[src/rtl/exe_dispatcher_if.sv]
// exe_dispatcher_if -- bundle between the dispatcher, the IF/ID stage and the
// ALU/LSU execution pipes.
//
// Handshake semantics (apply to every valid/ready pair in this bundle):
//   A transfer ("fire") happens on a rising clock edge where valid and ready
//   are both high. While valid is high and ready is low, the producer keeps
//   valid and its payload stable. Ready may depend combinationally on
//   anything, but valid never depends on ready of the same cycle.
//   The IF/ID side uses the inverse form: id_exe_pipe != 0 offers an
//   instruction, and stall=1 means it was not taken and must be held.
//
// Signal groups:
//   decode   : flush, id_exe_pipe, id_a1, id_a2, id_rd, id_register_write, stall
//   issue    : alu_issue_valid/alu_ready, lsu_issue_valid/lsu_ready, issue_a1/a2/rd
//   writeback: wb_alu_valid/wb_alu_rd, wb_lsu_valid/wb_lsu_rd
//   status   : busy_regs, stall_cycles, dbg_alu_inflight, dbg_lsu_inflight
interface exe_dispatcher_if #(
    parameter int NUM_EXE_PIPES = 2,
    parameter int REG_WIDTH     = 5,
    parameter int DBG_CNT_W     = 8
);
    logic                     flush;
    logic [NUM_EXE_PIPES-1:0] id_exe_pipe;
    logic [REG_WIDTH-1:0]     id_a1;
    logic [REG_WIDTH-1:0]     id_a2;
    logic [REG_WIDTH-1:0]     id_rd;
    logic                     id_register_write;
    logic                     stall;

    logic                     alu_issue_valid;
    logic                     alu_ready;
    logic                     lsu_issue_valid;
    logic                     lsu_ready;
    logic [REG_WIDTH-1:0]     issue_a1;
    logic [REG_WIDTH-1:0]     issue_a2;
    logic [REG_WIDTH-1:0]     issue_rd;

    logic                     wb_alu_valid;
    logic [REG_WIDTH-1:0]     wb_alu_rd;
    logic                     wb_lsu_valid;
    logic [REG_WIDTH-1:0]     wb_lsu_rd;

    logic [31:0]              busy_regs;
    logic [31:0]              stall_cycles;
    logic [DBG_CNT_W-1:0]     dbg_alu_inflight;
    logic [DBG_CNT_W-1:0]     dbg_lsu_inflight;

    // Environment side: decode stage, execution pipes, writeback.
    modport master (
        output flush, id_exe_pipe, id_a1, id_a2, id_rd, id_register_write,
        output alu_ready, lsu_ready,
        output wb_alu_valid, wb_alu_rd, wb_lsu_valid, wb_lsu_rd,
        input  stall, alu_issue_valid, lsu_issue_valid,
        input  issue_a1, issue_a2, issue_rd,
        input  busy_regs, stall_cycles, dbg_alu_inflight, dbg_lsu_inflight
    );

    // Dispatcher side.
    modport slave (
        input  flush, id_exe_pipe, id_a1, id_a2, id_rd, id_register_write,
        input  alu_ready, lsu_ready,
        input  wb_alu_valid, wb_alu_rd, wb_lsu_valid, wb_lsu_rd,
        output stall, alu_issue_valid, lsu_issue_valid,
        output issue_a1, issue_a2, issue_rd,
        output busy_regs, stall_cycles, dbg_alu_inflight, dbg_lsu_inflight
    );
endinterface

[src/rtl/exe_dispatcher.sv]
// exe_dispatcher -- holds one decoded instruction in an issue register and
// offers it to the ALU or LSU pipe. A 32-entry scoreboard blocks RAW/WAW
// hazards, and per-pipe in-flight counters cap outstanding work. IF/ID is held
// through the combinational stall output until the instruction is accepted.
//
// Ports:
//   clk  - core clock
//   rst  - synchronous, active-high reset
//   bus  - exe_dispatcher_if.slave (decode, issue, writeback and status signals)
module exe_dispatcher #(
    parameter int NUM_EXE_PIPES    = 2,
    parameter int EXE_PIPE_ALU_BIT = 0,
    parameter int EXE_PIPE_LSU_BIT = 1,
    parameter int ALU_CREDITS      = 2,
    parameter int LSU_CREDITS      = 4,
    parameter int REG_WIDTH        = 5,
    parameter int DBG_CNT_W        = 8
) (
    input logic              clk,
    input logic              rst,
    exe_dispatcher_if.slave  bus
);
    localparam int ACW = $clog2(ALU_CREDITS + 1);
    localparam int LCW = $clog2(LSU_CREDITS + 1);
    localparam logic [ACW-1:0] ALU_MAX = ACW'(ALU_CREDITS);
    localparam logic [LCW-1:0] LSU_MAX = LCW'(LSU_CREDITS);

    // Issue register
    logic                 alu_v_q, alu_v_d;
    logic                 lsu_v_q, lsu_v_d;
    logic [REG_WIDTH-1:0] a1_q, a1_d;
    logic [REG_WIDTH-1:0] a2_q, a2_d;
    logic [REG_WIDTH-1:0] rd_q, rd_d;
    // Scoreboard, in-flight counters, stall statistics
    logic [31:0]          busy_q, busy_d;
    logic [ACW-1:0]       alu_cnt_q, alu_cnt_d;
    logic [LCW-1:0]       lsu_cnt_q, lsu_cnt_d;
    logic [31:0]          stall_cnt_q, stall_cnt_d;

    logic id_valid, to_alu, to_lsu, hazard, credit_ok;
    logic held_valid, fire, slot_free, accept, stall, kill;
    int   alu_n, lsu_n;

    always_comb begin
        id_valid   = |bus.id_exe_pipe;
        to_alu     = bus.id_exe_pipe[EXE_PIPE_ALU_BIT];
        to_lsu     = bus.id_exe_pipe[EXE_PIPE_LSU_BIT];
        // Only registered scoreboard state is consulted: a writeback in this
        // cycle unblocks the waiting instruction one cycle later.
        hazard     = (bus.id_a1 != '0 && busy_q[bus.id_a1]) ||
                     (bus.id_a2 != '0 && busy_q[bus.id_a2]) ||
                     (bus.id_register_write && bus.id_rd != '0 && busy_q[bus.id_rd]);
        credit_ok  = (to_alu && alu_cnt_q < ALU_MAX) || (to_lsu && lsu_cnt_q < LSU_MAX);
        held_valid = alu_v_q || lsu_v_q;
        fire       = (alu_v_q && bus.alu_ready) || (lsu_v_q && bus.lsu_ready);
        slot_free  = !held_valid || fire;
        accept     = id_valid && !bus.flush && !hazard && credit_ok && slot_free;
        stall      = id_valid && !accept;
        // A held instruction that fires during flush counts as issued; only
        // one that is still waiting gets squashed.
        kill       = bus.flush && held_valid && !fire;
    end

    always_comb begin
        alu_v_d     = alu_v_q;
        lsu_v_d     = lsu_v_q;
        a1_d        = a1_q;
        a2_d        = a2_q;
        rd_d        = rd_q;
        busy_d      = busy_q;
        stall_cnt_d = stall ? stall_cnt_q + 32'd1 : stall_cnt_q;

        if (accept) begin
            alu_v_d = to_alu;
            lsu_v_d = to_lsu;
            a1_d    = bus.id_a1;
            a2_d    = bus.id_a2;
            rd_d    = bus.id_register_write ? bus.id_rd : '0;
        end else if (fire || kill) begin
            alu_v_d = 1'b0;
            lsu_v_d = 1'b0;
        end

        // Clears first, then the set: a set and clear of the same register
        // cannot coincide because WAW blocks the issue.
        if (bus.wb_alu_valid && bus.wb_alu_rd != '0) busy_d[bus.wb_alu_rd] = 1'b0;
        if (bus.wb_lsu_valid && bus.wb_lsu_rd != '0) busy_d[bus.wb_lsu_rd] = 1'b0;
        if (kill && rd_q != '0)                      busy_d[rd_q]          = 1'b0;
        if (accept && bus.id_register_write && bus.id_rd != '0) busy_d[bus.id_rd] = 1'b1;
        busy_d[0] = 1'b0;

        // Up to one increment and two decrements (writeback + squash) per
        // pipe; the result floors at zero so a stray writeback cannot wrap.
        alu_n = int'(alu_cnt_q) + int'(accept && to_alu)
                - int'(bus.wb_alu_valid) - int'(kill && alu_v_q);
        lsu_n = int'(lsu_cnt_q) + int'(accept && to_lsu)
                - int'(bus.wb_lsu_valid) - int'(kill && lsu_v_q);
        if (alu_n < 0) alu_n = 0;
        if (lsu_n < 0) lsu_n = 0;
        alu_cnt_d = ACW'(alu_n);
        lsu_cnt_d = LCW'(lsu_n);
    end

    always_ff @(posedge clk) begin
        if (rst) begin
            alu_v_q     <= 1'b0;
            lsu_v_q     <= 1'b0;
            a1_q        <= '0;
            a2_q        <= '0;
            rd_q        <= '0;
            busy_q      <= '0;
            alu_cnt_q   <= '0;
            lsu_cnt_q   <= '0;
            stall_cnt_q <= '0;
        end else begin
            alu_v_q     <= alu_v_d;
            lsu_v_q     <= lsu_v_d;
            a1_q        <= a1_d;
            a2_q        <= a2_d;
            rd_q        <= rd_d;
            busy_q      <= busy_d;
            alu_cnt_q   <= alu_cnt_d;
            lsu_cnt_q   <= lsu_cnt_d;
            stall_cnt_q <= stall_cnt_d;
        end
    end

    assign bus.stall            = stall;
    assign bus.alu_issue_valid  = alu_v_q;
    assign bus.lsu_issue_valid  = lsu_v_q;
    assign bus.issue_a1         = a1_q;
    assign bus.issue_a2         = a2_q;
    assign bus.issue_rd         = rd_q;
    assign bus.busy_regs        = busy_q;
    assign bus.stall_cycles     = stall_cnt_q;
    assign bus.dbg_alu_inflight = DBG_CNT_W'(alu_cnt_q);
    assign bus.dbg_lsu_inflight = DBG_CNT_W'(lsu_cnt_q);

    a_pipe_onehot: assert property (@(posedge clk) disable iff (rst)
        $onehot0(bus.id_exe_pipe));
    a_no_set_clear_same_rd: assert property (@(posedge clk) disable iff (rst)
        !(accept && bus.id_register_write && bus.id_rd != '0 &&
          ((bus.wb_alu_valid && bus.wb_alu_rd == bus.id_rd) ||
           (bus.wb_lsu_valid && bus.wb_lsu_rd == bus.id_rd))));
    a_alu_wb_nonzero: assert property (@(posedge clk) disable iff (rst)
        !(bus.wb_alu_valid && alu_cnt_q == '0));
    a_lsu_wb_nonzero: assert property (@(posedge clk) disable iff (rst)
        !(bus.wb_lsu_valid && lsu_cnt_q == '0));
endmodule

[src/flat_wrapper.sv]
// flat-port wrapper written by rule: the top's interface ports become plain ports
module exe_dispatcher_flat 
#(
    parameter int NUM_EXE_PIPES    = 2,
    parameter int EXE_PIPE_ALU_BIT = 0,
    parameter int EXE_PIPE_LSU_BIT = 1,
    parameter int ALU_CREDITS      = 2,
    parameter int LSU_CREDITS      = 4,
    parameter int REG_WIDTH        = 5,
    parameter int DBG_CNT_W        = 8
)
  (clk, rst, bus_flush, bus_id_exe_pipe, bus_id_a1, bus_id_a2, bus_id_rd, bus_id_register_write, bus_alu_ready, bus_lsu_ready, bus_wb_alu_valid, bus_wb_alu_rd, bus_wb_lsu_valid, bus_wb_lsu_rd, bus_stall, bus_alu_issue_valid, bus_lsu_issue_valid, bus_issue_a1, bus_issue_a2, bus_issue_rd, bus_busy_regs, bus_stall_cycles, bus_dbg_alu_inflight, bus_dbg_lsu_inflight);
  exe_dispatcher_if #(.NUM_EXE_PIPES(NUM_EXE_PIPES), .REG_WIDTH(REG_WIDTH), .DBG_CNT_W(DBG_CNT_W)) bus_i ();
  input logic clk;
  input logic rst;
  input wire logic [$bits(bus_i.flush)-1:0] bus_flush;
  input wire logic [$bits(bus_i.id_exe_pipe)-1:0] bus_id_exe_pipe;
  input wire logic [$bits(bus_i.id_a1)-1:0] bus_id_a1;
  input wire logic [$bits(bus_i.id_a2)-1:0] bus_id_a2;
  input wire logic [$bits(bus_i.id_rd)-1:0] bus_id_rd;
  input wire logic [$bits(bus_i.id_register_write)-1:0] bus_id_register_write;
  input wire logic [$bits(bus_i.alu_ready)-1:0] bus_alu_ready;
  input wire logic [$bits(bus_i.lsu_ready)-1:0] bus_lsu_ready;
  input wire logic [$bits(bus_i.wb_alu_valid)-1:0] bus_wb_alu_valid;
  input wire logic [$bits(bus_i.wb_alu_rd)-1:0] bus_wb_alu_rd;
  input wire logic [$bits(bus_i.wb_lsu_valid)-1:0] bus_wb_lsu_valid;
  input wire logic [$bits(bus_i.wb_lsu_rd)-1:0] bus_wb_lsu_rd;
  output wire logic [$bits(bus_i.stall)-1:0] bus_stall;
  output wire logic [$bits(bus_i.alu_issue_valid)-1:0] bus_alu_issue_valid;
  output wire logic [$bits(bus_i.lsu_issue_valid)-1:0] bus_lsu_issue_valid;
  output wire logic [$bits(bus_i.issue_a1)-1:0] bus_issue_a1;
  output wire logic [$bits(bus_i.issue_a2)-1:0] bus_issue_a2;
  output wire logic [$bits(bus_i.issue_rd)-1:0] bus_issue_rd;
  output wire logic [$bits(bus_i.busy_regs)-1:0] bus_busy_regs;
  output wire logic [$bits(bus_i.stall_cycles)-1:0] bus_stall_cycles;
  output wire logic [$bits(bus_i.dbg_alu_inflight)-1:0] bus_dbg_alu_inflight;
  output wire logic [$bits(bus_i.dbg_lsu_inflight)-1:0] bus_dbg_lsu_inflight;
  assign bus_i.flush = bus_flush;
  assign bus_i.id_exe_pipe = bus_id_exe_pipe;
  assign bus_i.id_a1 = bus_id_a1;
  assign bus_i.id_a2 = bus_id_a2;
  assign bus_i.id_rd = bus_id_rd;
  assign bus_i.id_register_write = bus_id_register_write;
  assign bus_i.alu_ready = bus_alu_ready;
  assign bus_i.lsu_ready = bus_lsu_ready;
  assign bus_i.wb_alu_valid = bus_wb_alu_valid;
  assign bus_i.wb_alu_rd = bus_wb_alu_rd;
  assign bus_i.wb_lsu_valid = bus_wb_lsu_valid;
  assign bus_i.wb_lsu_rd = bus_wb_lsu_rd;
  assign bus_stall = bus_i.stall;
  assign bus_alu_issue_valid = bus_i.alu_issue_valid;
  assign bus_lsu_issue_valid = bus_i.lsu_issue_valid;
  assign bus_issue_a1 = bus_i.issue_a1;
  assign bus_issue_a2 = bus_i.issue_a2;
  assign bus_issue_rd = bus_i.issue_rd;
  assign bus_busy_regs = bus_i.busy_regs;
  assign bus_stall_cycles = bus_i.stall_cycles;
  assign bus_dbg_alu_inflight = bus_i.dbg_alu_inflight;
  assign bus_dbg_lsu_inflight = bus_i.dbg_lsu_inflight;
  exe_dispatcher #(.NUM_EXE_PIPES(NUM_EXE_PIPES), .EXE_PIPE_ALU_BIT(EXE_PIPE_ALU_BIT), .EXE_PIPE_LSU_BIT(EXE_PIPE_LSU_BIT), .ALU_CREDITS(ALU_CREDITS), .LSU_CREDITS(LSU_CREDITS), .REG_WIDTH(REG_WIDTH), .DBG_CNT_W(DBG_CNT_W)) u_core (.clk(clk), .rst(rst), .bus(bus_i));
endmodule
[config.mk]
export PLATFORM = asap7
export DESIGN_NAME = exe_dispatcher_flat
export DESIGN_NICKNAME = d
export VERILOG_FILES = /design/src/rtl/exe_dispatcher_if.sv /design/src/rtl/exe_dispatcher.sv /design/src/flat_wrapper.sv
export SDC_FILE = /design/constraint.sdc
export NUM_CORES = 1
export LEC_CHECK = 0
export BUFFER_PORTS_ARGS = -buffer_cell BUFx2_ASAP7_75t_R
export CAP_MARGIN = 0
export CELL_PAD_IN_SITES_DETAIL_PLACEMENT = 2
export CELL_PAD_IN_SITES_GLOBAL_PLACEMENT = 2
export CORE_MARGIN = 1
export CORE_UTILIZATION = 38
export CORNER = BC
export CTS_CLUSTER_SIZE = 20
export DETAILED_ROUTE_END_ITERATION = 8
export GPL_TIMING_DRIVEN = 1
export PLACE_DENSITY_LB_ADDON = 0.1
export SETUP_SLACK_MARGIN = 50.0
export SLEW_MARGIN = 20
export SYNTH_ARGS = -nofsm -noshare
export SYNTH_HDL_FRONTEND = slang
export SYNTH_SLANG_ARGS = --single-unit
[constraint.sdc]
# times in ps, capacitances in fF
create_clock -name clk -period 835 [get_ports clk]
set_clock_uncertainty 5 [all_clocks]
set_input_delay 83.5 -clock clk [delete_from_list [all_inputs] [get_ports clk]]
set_output_delay 83.5 -clock clk [all_outputs]
set_load 2 [all_outputs]
==> results of run 1 <==
routing by layer:
metal,up-vias,wire length (µm),global-route usage
M7,-,0,0
M2,4624,1210,0.258
M6,0,0,0
M3,457,1430,0.225
M5,0,78,0.0270
M1,3067,-,-
M4,91,209,0.0252
power groups by stage:
| stage | clock network [mW] | logic [mW] | registers, mW |
|---|---|---|---|
| global route | 0.121 | 0.0736 | 0.160 |
| CTS | 0.116 | 0.0704 | 0.160 |
| detailed placement | 0 | 0.0702 | 0.166 |
| global placement | 0 | 0.0689 | 0.166 |
| finish | 0.115 | 0.0705 | 0.160 |
| floorplan | 0 | 0.0588 | 0.166 |
final cells by class:
type	count	area share
Multi-Input combinational cell	543	0.561
Sequential cell	85	0.240
Timing Repair Buffer	123	0.0871
Inverter	125	0.0531
Tap cell	114	0.0321
Clock buffer	12	0.0154
Clock inverter	4	0.00620
Tie cell	12	0.00507
registers in the layout, indices dropped and copies added, names as in the netlist:
signal / cells
u_core.bus.alu_issue_valid: 1
u_core.bus.lsu_issue_valid: 1
u_core.alu_cnt_q: 2
u_core.bus.busy_regs: 31
u_core.bus.issue_rd: 5
u_core.bus.stall_cycles: 32
u_core.bus.issue_a1: 5
u_core.lsu_cnt_q: 3
u_core.bus.issue_a2: 5
layout by cell type (no fill, tap or decap), types with 3 or more instances in the layout:
cell type,synthesis,final
AND3x1,47,47
AND4x1,13,13
AND5x1,9,9
INVx1,123,123
OR5x1,8,8
OR4x1,28,27
AND2x2,19,19
NAND2x1,61,61
NOR3x1,13,13
OR3x1,65,65
AO22x1,3,3
AO31x2,7,7
BUFx4,0,9
OA211x2,52,52
AO32x1,3,3
OR2x2,14,14
OAI21x1,6,6
XNOR2x2,4,4
NAND3x1,3,3
AO221x1,28,28
OR4x2,2,3
NOR2x1,26,26
OA21x2,6,6
OA31x2,5,5
AOI22x1,3,3
OA33x2,7,7
AOI211x1,3,3
TIELOx1,1,12
BUFx2,58,120
AOI21x1,45,45
DFFHQNx1,85,85
BUFx3,7,3
AO21x1,59,59
logic make-up after synthesis:
logic type                 Yosys count
xor gates and xnor gates             4
other                                1
and+or+nand+nor                    308
AOI/OAI and AO/OA                  229
DFF                                 85
adders and majority gates            2
buffers and inverters              192
critical path: stages:
cell and delay (ps):
BUFx2 30, INVx1 49, AOI211x1 34, AO22x1 28, OR5x1 33, OA31x2 18, OR4x2 67, NAND2x1 51
INVx2 14, BUFx2 19
worst paths after layout:
kind                               startpoint                          end
setup / recovery                 bus_id_rd[0]                    bus_stall
hold / removal    u_core.bus.stall_cycles[20]  u_core.bus.stall_cycles[20]
setup reg to reg      u_core.bus.busy_regs[3]          u_core.lsu_cnt_q[1]
hold reg to reg   u_core.bus.stall_cycles[20]  u_core.bus.stall_cycles[20]
metrics by stage:
step | hold slack (ps) | cell area, µm²
3_5_place_dp | 36.4 | 101
6_report | 37.5 | 103
5_1_grt | 39.0 | 103
4_1_cts | 37.2 | 103
3_3_place_gp | 35.6 | 101
2_1_floorplan | 33.8 | 94.0
==> results.py, run 1 <==
metrics = {
    "run_status": {
        "status": "complete, no violations",
    },
    "synthesis": {
        "yosys.area_share.simple": 0.313,
        "synth_comb_area_leader": "simple AND/OR/NAND/NOR gates",
        "synth_warnings": 1,
        "async_flop_share": 0,
        "synth_seq_cells": 85,
        "synth_compound_area_frac": 0.297,
        "syn_area_um2": 93.5,
        "synthXorXnorAreaFrac": 0.00686,
        "yosys.area.top_type": "DFFHQNx1",
        "yosysTopAreaCellShare": 0.265,
        "syn_inst": 821,
        "synth_commonest_cells": "123 x INVx1, 85 x DFFHQNx1, 65 x OR3x1",
        "yosysMostFrequentCell": "INVx1",
        "synth_area_leaders": "DFFHQNx1 27%, OA211x2 6.5%, OR3x1 6.1%",
        "postSynthAreaPerCell_um2": 0.114,
        "synth_fa_ha_area_frac": 0.00437,
        "yosysSeqAreaShare": 0.265,
        "yosysUniqueCellTypes": 37,
        "synthFlopType": "DFFHQNx1",
    },
    "die": {
        "die_h_um": 17.7,
        "die_area_um2": 313,
        "start_util": 0.389,
        "coreArea_um2": 240,
        "rows": 57,
        "die_w_um": 17.7,
        "pin_count": 133,
    },
    "critical_path": {
        "arrival_ps": 439,
        "startpoint_type": "input pin",
        "r2r_cells": 13,
        "r2r_slack_ps": 433,
        "path_class": "input pin to output port",
        "required_ps": 747,
        "end_kind": "output port",
        "crit_fanout": 40,
    },
    "detailed_routing": {
        "drt-pass1-iter-count": 4,
        "ant_nets": 0,
        "routed_wl_mm": 2.93,
        "viasPerCell": 8.09,
        "remaining_drc_errors": 0,
        "wl_per_cell_um": 2.88,
        "vias": 8239,
        "first_iter_violations": 289,
    },
    "timing": {
        "period_minus_slack_ps": 527,
        "worst_pin_slew_ps": 197,
        "fin_crit_sh": 0.631,
        "slew_viol_final": 0,
        "hold_viol": 0,
        "fin_ws_ps": 308,
        "rsz0062_at_grt": "no",
        "fmax_mhz": 1900,
        "slew_headroom": 0.385,
        "setup_viol": 0,
        "setup-tns-final_ps": 0,
    },
    "power_and_ir_drop": {
        "max-vdd-ir-drop_v": 0.00116,
        "leakage_nw": 63.6,
        "power_frac_seq": 0.462,
        "p_switching_mw": 0.110,
        "total_power_mw": 0.346,
        "swShare": 0.320,
        "p_int_mw": 0.235,
        "power_frac_comb": 0.204,
        "pwr-share-clk": 0.334,
        "powerDensity_nw_per_um2": 3340,
    },
    "clock_network": {
        "cts_resized": 0,
        "cts_buffers": 9,
        "cts_tree": "done",
        "path_clk_slew_ps": 24,
        "clockBufferDepth": 2,
        "clock_latency_ps": 52,
        "htreeDepth": 3,
        "clock-root-buffer": "BUFx4",
        "hold_buffers": 0,
        "clock-sinks": 85,
        "postCtsSetupBuffers": 0,
    },
    "min_path": {
        "hp-class": "flop to flop",
        "hold_depth": 1,
    },
    "global_route": {
        "grt_pass1_vias": 8018,
        "grt_max_degree": 48,
        "grt_pass1_wl_mm": 4.43,
        "grt_usage": 0.110,
        "grt_overflow": 0,
    },
    "placed_design": {
        "post-place-ws_ps": 309,
        "dp_hpwl_mm": 2.28,
        "numPlacedInstances": 1002,
        "numPortBuffers": 120,
        "gp_congestion": 0.589,
    },
    "finish": {
        "fillCellCount": 1656,
        "register_area_um2": 24.8,
        "stdcell_count": 1018,
        "final_core_util": 0.431,
        "nets": 936,
        "multi_input_area_um2": 58.1,
        "area_delta_synth_final_pct": 10.7,
        "drive_gt1_frac": 0.285,
        "insertedDiodeCount": 0,
    },
    "job": {
        "maxCapViolations": 0,
    },
}
(Power assumes the default switching activity.)
==> run 2: changes to the inputs <==
CORE_UTILIZATION = 32   (was 38)
clock period = 440 ps   (was 835 ps; I/O delays follow)
==> results.py, run 2 (same netlist as run 1, synthesis figures left out) <==
metrics = {
    "clock_network": {
        "cts_tree": "done",
        "path_clk_slew_ps": 22,
        "htreeDepth": 3,
        "clockBufferDepth": 2,
        "clock-sinks": 85,
        "cts_buffers": 9,
        "clock-root-buffer": "BUFx4",
        "postCtsSetupBuffers": 0,
        "clock_latency_ps": 52,
    },
    "timing": {
        "slew_viol_final": 0,
        "setup_viol": 0,
        "setup-tns-final_ps": 0,
        "whs_ps": 10.4,
        "period_minus_slack_ps": 375,
        "hold_viol": 0,
        "worst_pin_slew_ps": 197,
        "fmax_mhz": 2670,
        "fin_crit_sh": 0.853,
        "slew_headroom": 0.385,
        "rsz0062_at_grt": "no",
    },
    "critical_path": {
        "crit_fanout": 7,
        "max_stage_delay_ps": 56,
        "crit_chain": "NAND2x1 -> OA211x2 -> AO22x1 -> OR5x1 -> OA31x2 -> OR4x2 -> NAND2x1 -> INVx2 -> BUFx2",
        "arrival_ps": 326,
        "end_kind": "output port",
        "path_class": "flop to output port",
        "required_ps": 391,
        "startpoint_type": "flop",
        "cp_slowest_cell": "DFFHQNx2",
        "timing.critical_path.mode_cell": "NAND2x1",
        "r2r_slack_ps": 81,
    },
    "min_path": {
        "hp-class": "input pin to flop",
    },
    "die": {
        "start_util": 0.322,
        "rows": 63,
        "die_h_um": 19.1,
        "pin_count": 133,
        "coreArea_um2": 290,
        "die_area_um2": 364,
        "die_w_um": 19.1,
    },
    "global_route": {
        "grt_overflow": 0,
        "grt_pass1_vias": 7972,
        "grt_max_degree": 39,
        "grt_usage": 0.100,
        "grt_pass1_wl_mm": 4.55,
    },
    "run_status": {
        "status": "complete, no violations",
    },
    "power_and_ir_drop": {
        "total_power_mw": 0.687,
        "leakage_nw": 64.6,
        "powerDensity_nw_per_um2": 6550,
        "max-vdd-ir-drop_v": 0.00192,
    },
    "detailed_routing": {
        "routed-wl-m3_mm": 1.43,
        "first_iter_violations": 279,
        "viasPerCell": 7.97,
        "m2_length_mm": 1.33,
        "remaining_drc_errors": 0,
        "wl_per_cell_um": 2.94,
        "vias": 8258,
        "routed_wl_mm": 3.04,
        "drt-pass1-iter-count": 4,
        "ant_nets": 0,
        "routed-wl-m4_um": 204,
    },
    "finish": {
        "final_core_util": 0.361,
        "largest_register_ffs": 32,
        "area_delta_synth_final_pct": 12.2,
        "fillCellCount": 1784,
        "register_area_um2": 24.8,
        "drive_gt1_frac": 0.291,
        "insertedDiodeCount": 0,
        "nets": 942,
        "multi_input_area_um2": 58.1,
        "mostFrequentLayoutCell": "INVx1",
        "final_cell_mix": "123 x INVx1, 120 x BUFx2, 84 x DFFHQNx1, 65 x OR3x1, 61 x NAND2x1",
    },
    "job": {
        "maxCapViolations": 0,
    },
    "placed_design": {
        "gp_congestion": 0.562,
        "numPortBuffers": 120,
        "dp_hpwl_mm": 2.35,
    },
}
==> run 2: changes by cell type in the layout (fill, tap and decap cells not counted), sizes merged <==
cell     delta
BUF         +7
INV         -2
CKINVDC     +1
==> run 2: layer usage <==
layer,vias up,track usage,share of wire
M1,3079,-,-
M5,0,0.0190,0.026
M7,-,0,0
M3,455,0.200,0.47
M6,0,0,0
M2,4635,0.242,0.44
M4,89,0.0238,0.067
==> run 2: path summary, 6_finish.rpt <==
kind / start / end / cells past startpoint
worst max-delay path: u_core.bus.busy_regs[3] / bus_stall / 9
worst min-delay path: bus_flush / u_core.bus.alu_issue_valid / 3
worst max register to register: u_core.bus.stall_cycles[1] / u_core.bus.stall_cycles[22] / 8
worst min register to register: u_core.bus.stall_cycles[20] / u_core.bus.stall_cycles[20] / 1
==> run 2: stage by stage <==
stage          area [µm²]  std cells  setup WS, ps
2_1_floorplan        94.0        832          64.5
3_3_place_gp          102       1020          58.4
3_5_place_dp          102       1020          50.4
4_1_cts               105       1036          58.6
5_1_grt               105       1036          51.1
6_report              105       1036          64.9
==> run 2: layout make-up <==
cell class,instances,area share
inverter,125,0.0524
sequential,85,0.237
multi-input combinational,543,0.554
clock buffer,13,0.0193
tie,12,0.00501
tap,126,0.0350
timing repair buffer,129,0.0909
clock inverter,3,0.00709
==> run 2: power by group <==
part	internal, mW	switching [mW]
combinational	0.0512	0.0846
clock	0.126	0.121
sequential	0.298	0.00524
==> run 2: timing repair <==
action                                  4_1_cts  5_1_grt
hold buffers                                  0        0
gates resized for setup                       0        1
endpoints found under the setup margin        0        1
==> run 2: worst max-delay path: cells and delay by family (launching register included) <==
family	cells	cell delay, ps
AO/OA/AOI/OAI	3	68
flip-flops	1	56
AND/OR/NAND/NOR	4	114
buffers and inverters	2	33
==> run 3: changes to the inputs <==
BUFFER_PORTS_ARGS = -buffer_cell BUFx4_ASAP7_75t_R   (was -buffer_cell BUFx2_ASAP7_75t_R)
CORE_UTILIZATION = 38   (was 32)
clock period = 445 ps   (was 440 ps; I/O delays follow)
==> results.py, run 3 (same netlist as run 1, synthesis figures left out) <==
metrics = {
    "critical_path": {
        "path_class": "flop to output port",
        "cp_slowest_cell": "DFFHQNx2",
        "crit_chain": "NAND2x1 -> OA211x2 -> AO22x1 -> OR5x1 -> OA31x2 -> OR4x2 -> NAND2x2 -> INVx2 -> BUFx4",
        "max_stage_delay_ps": 55,
        "crit_fanout": 10,
        "end_kind": "output port",
        "required_ps": 396,
        "startpoint_type": "flop",
        "arrival_ps": 327,
    },
    "clock_network": {
        "cts_tree": "done",
        "path_clk_slew_ps": 23,
        "cts_buffers": 9,
        "clock-sinks": 85,
        "postCtsSetupBuffers": 0,
        "clockBufferDepth": 2,
        "clock-root-buffer": "BUFx4",
        "htreeDepth": 3,
        "clock_latency_ps": 52,
    },
    "placed_design": {
        "numPortBuffers": 120,
        "gp_congestion": 0.584,
        "place_area_um2": 105,
        "post-place-ws_ps": 33.4,
        "dp_hpwl_mm": 2.26,
    },
    "power_and_ir_drop": {
        "leakage_nw": 68.7,
        "powerDensity_nw_per_um2": 6130,
        "max-vdd-ir-drop_v": 0.00253,
    },
    "detailed_routing": {
        "remaining_drc_errors": 0,
        "wl_per_cell_um": 2.86,
        "drt-pass1-iter-count": 4,
        "m2_length_mm": 1.21,
        "routed-wl-m3_mm": 1.39,
        "vias": 8290,
        "viasPerCell": 8.11,
        "routed_wl_mm": 2.92,
        "ant_nets": 0,
        "routed-wl-m4_um": 229,
        "first_iter_violations": 309,
        "maxUsedRoutingLayer": "M5",
    },
    "global_route": {
        "grt_pass1_vias": 8002,
        "grt_usage": 0.109,
        "grt_overflow": 0,
        "grt_pass1_wl_mm": 4.39,
        "grt_max_degree": 55,
    },
    "finish": {
        "mostFrequentLayoutCell": "BUFx4",
        "final_cell_mix": "129 x BUFx4, 122 x INVx1, 84 x DFFHQNx1, 65 x OR3x1, 60 x NAND2x1",
        "postLayoutCellArea_um2": 108,
        "nets": 940,
        "drive_gt1_frac": 0.291,
        "area_delta_synth_final_pct": 15.2,
        "largest_register_ffs": 32,
        "insertedDiodeCount": 0,
    },
    "die": {
        "start_util": 0.389,
        "coreArea_um2": 240,
        "die_h_um": 17.7,
        "die_w_um": 17.7,
        "pin_count": 133,
        "die_area_um2": 313,
        "rows": 57,
    },
    "job": {
        "maxCapViolations": 0,
    },
    "timing": {
        "fin_crit_sh": 0.846,
        "setup_viol": 0,
        "period_minus_slack_ps": 376,
        "rsz0062_at_grt": "no",
        "fmax_mhz": 2660,
        "fin_ws_ps": 68.7,
        "hold_viol": 0,
        "worst_pin_slew_ps": 184,
        "setup-tns-final_ps": 0,
        "slew_headroom": 0.426,
        "slew_viol_final": 0,
    },
    "run_status": {
        "status": "complete, no violations",
    },
    "min_path": {
        "hp-class": "input pin to flop",
    },
}
-- run 3: cell count changes in the layout (fill, tap and decap cells not counted), moves of 3 or more --
cell	previous run	this run
INVx5	0	3
BUFx4	9	129
BUFx3	9	5
BUFx2	120	0
-- run 3: final cells by class --
type,instances,area [µm²]
fill,1632,132
multi-input combinational,544,58.2
sequential,85,24.8
timing repair buffer,126,12.8
inverter,125,5.51
tap,114,3.32
clock buffer,11,1.47
clock inverter,5,1.01
tie,12,0.525
-- run 3: per-layer routing --
| layer | track usage | up-vias |
|---|---|---|
| M1 | - | 3078 |
| M6 | 0 | 0 |
| M3 | 0.219 | 489 |
| M5 | 0.0267 | 0 |
| M2 | 0.257 | 4618 |
| M4 | 0.0257 | 105 |
| M7 | 0 | - |
-- run 3: worst max-delay path: cells and delay by family (launching register included) --
| family | cells | cell delay (ps) |
|---|---|---|
| DFF | 1 | 55 |
| and+or+nand+nor | 4 | 113 |
| AOI/OAI and AO/OA | 3 | 71 |
| buffers and inverters | 2 | 32 |
-- run 3: repair_timing --
item                                    4_1_cts  5_1_grt
endpoints found under the setup margin        1        1
gates resized for setup                       2        1
pin swaps                                     0        1
hold buffers                                  0        0
cloned                                        0        1
-- run 3: path summary, 6_finish.rpt --
check | start | endpoint | slack [ps] | cells after the start
min | bus_flush | u_core.bus.lsu_issue_valid | 13 | 3
max reg2reg | u_core.bus.stall_cycles[1] | u_core.bus.stall_cycles[22] | 89 | 8
max | u_core.bus.busy_regs[3] | bus_stall | 69 | 9
min reg2reg | u_core.bus.stall_cycles[20] | u_core.bus.stall_cycles[20] | 38 | 1
-- run 3: power breakdown --
group | total (mW) | internal (mW) | switching [mW]
clock network | 0.218 | 0.0950 | 0.123
registers | 0.300 | 0.295 | 0.00513
logic | 0.142 | 0.0581 | 0.0840
total | 0.660 | 0.448 | 0.213
-- run 3: metrics by stage --
step | power (mW) | hold WS (ps) | utilization | std cells
2_1_floorplan | 0.421 | 33.8 | - | 832
3_3_place_gp | 0.449 | 36.9 | 0.437 | 1005
3_5_place_dp | 0.452 | 37.6 | 0.437 | 1005
4_1_cts | 0.662 | 11.3 | 0.448 | 1021
5_1_grt | 0.677 | 11.2 | 0.448 | 1022
6_report | 0.660 | 13.3 | 0.448 | 1022
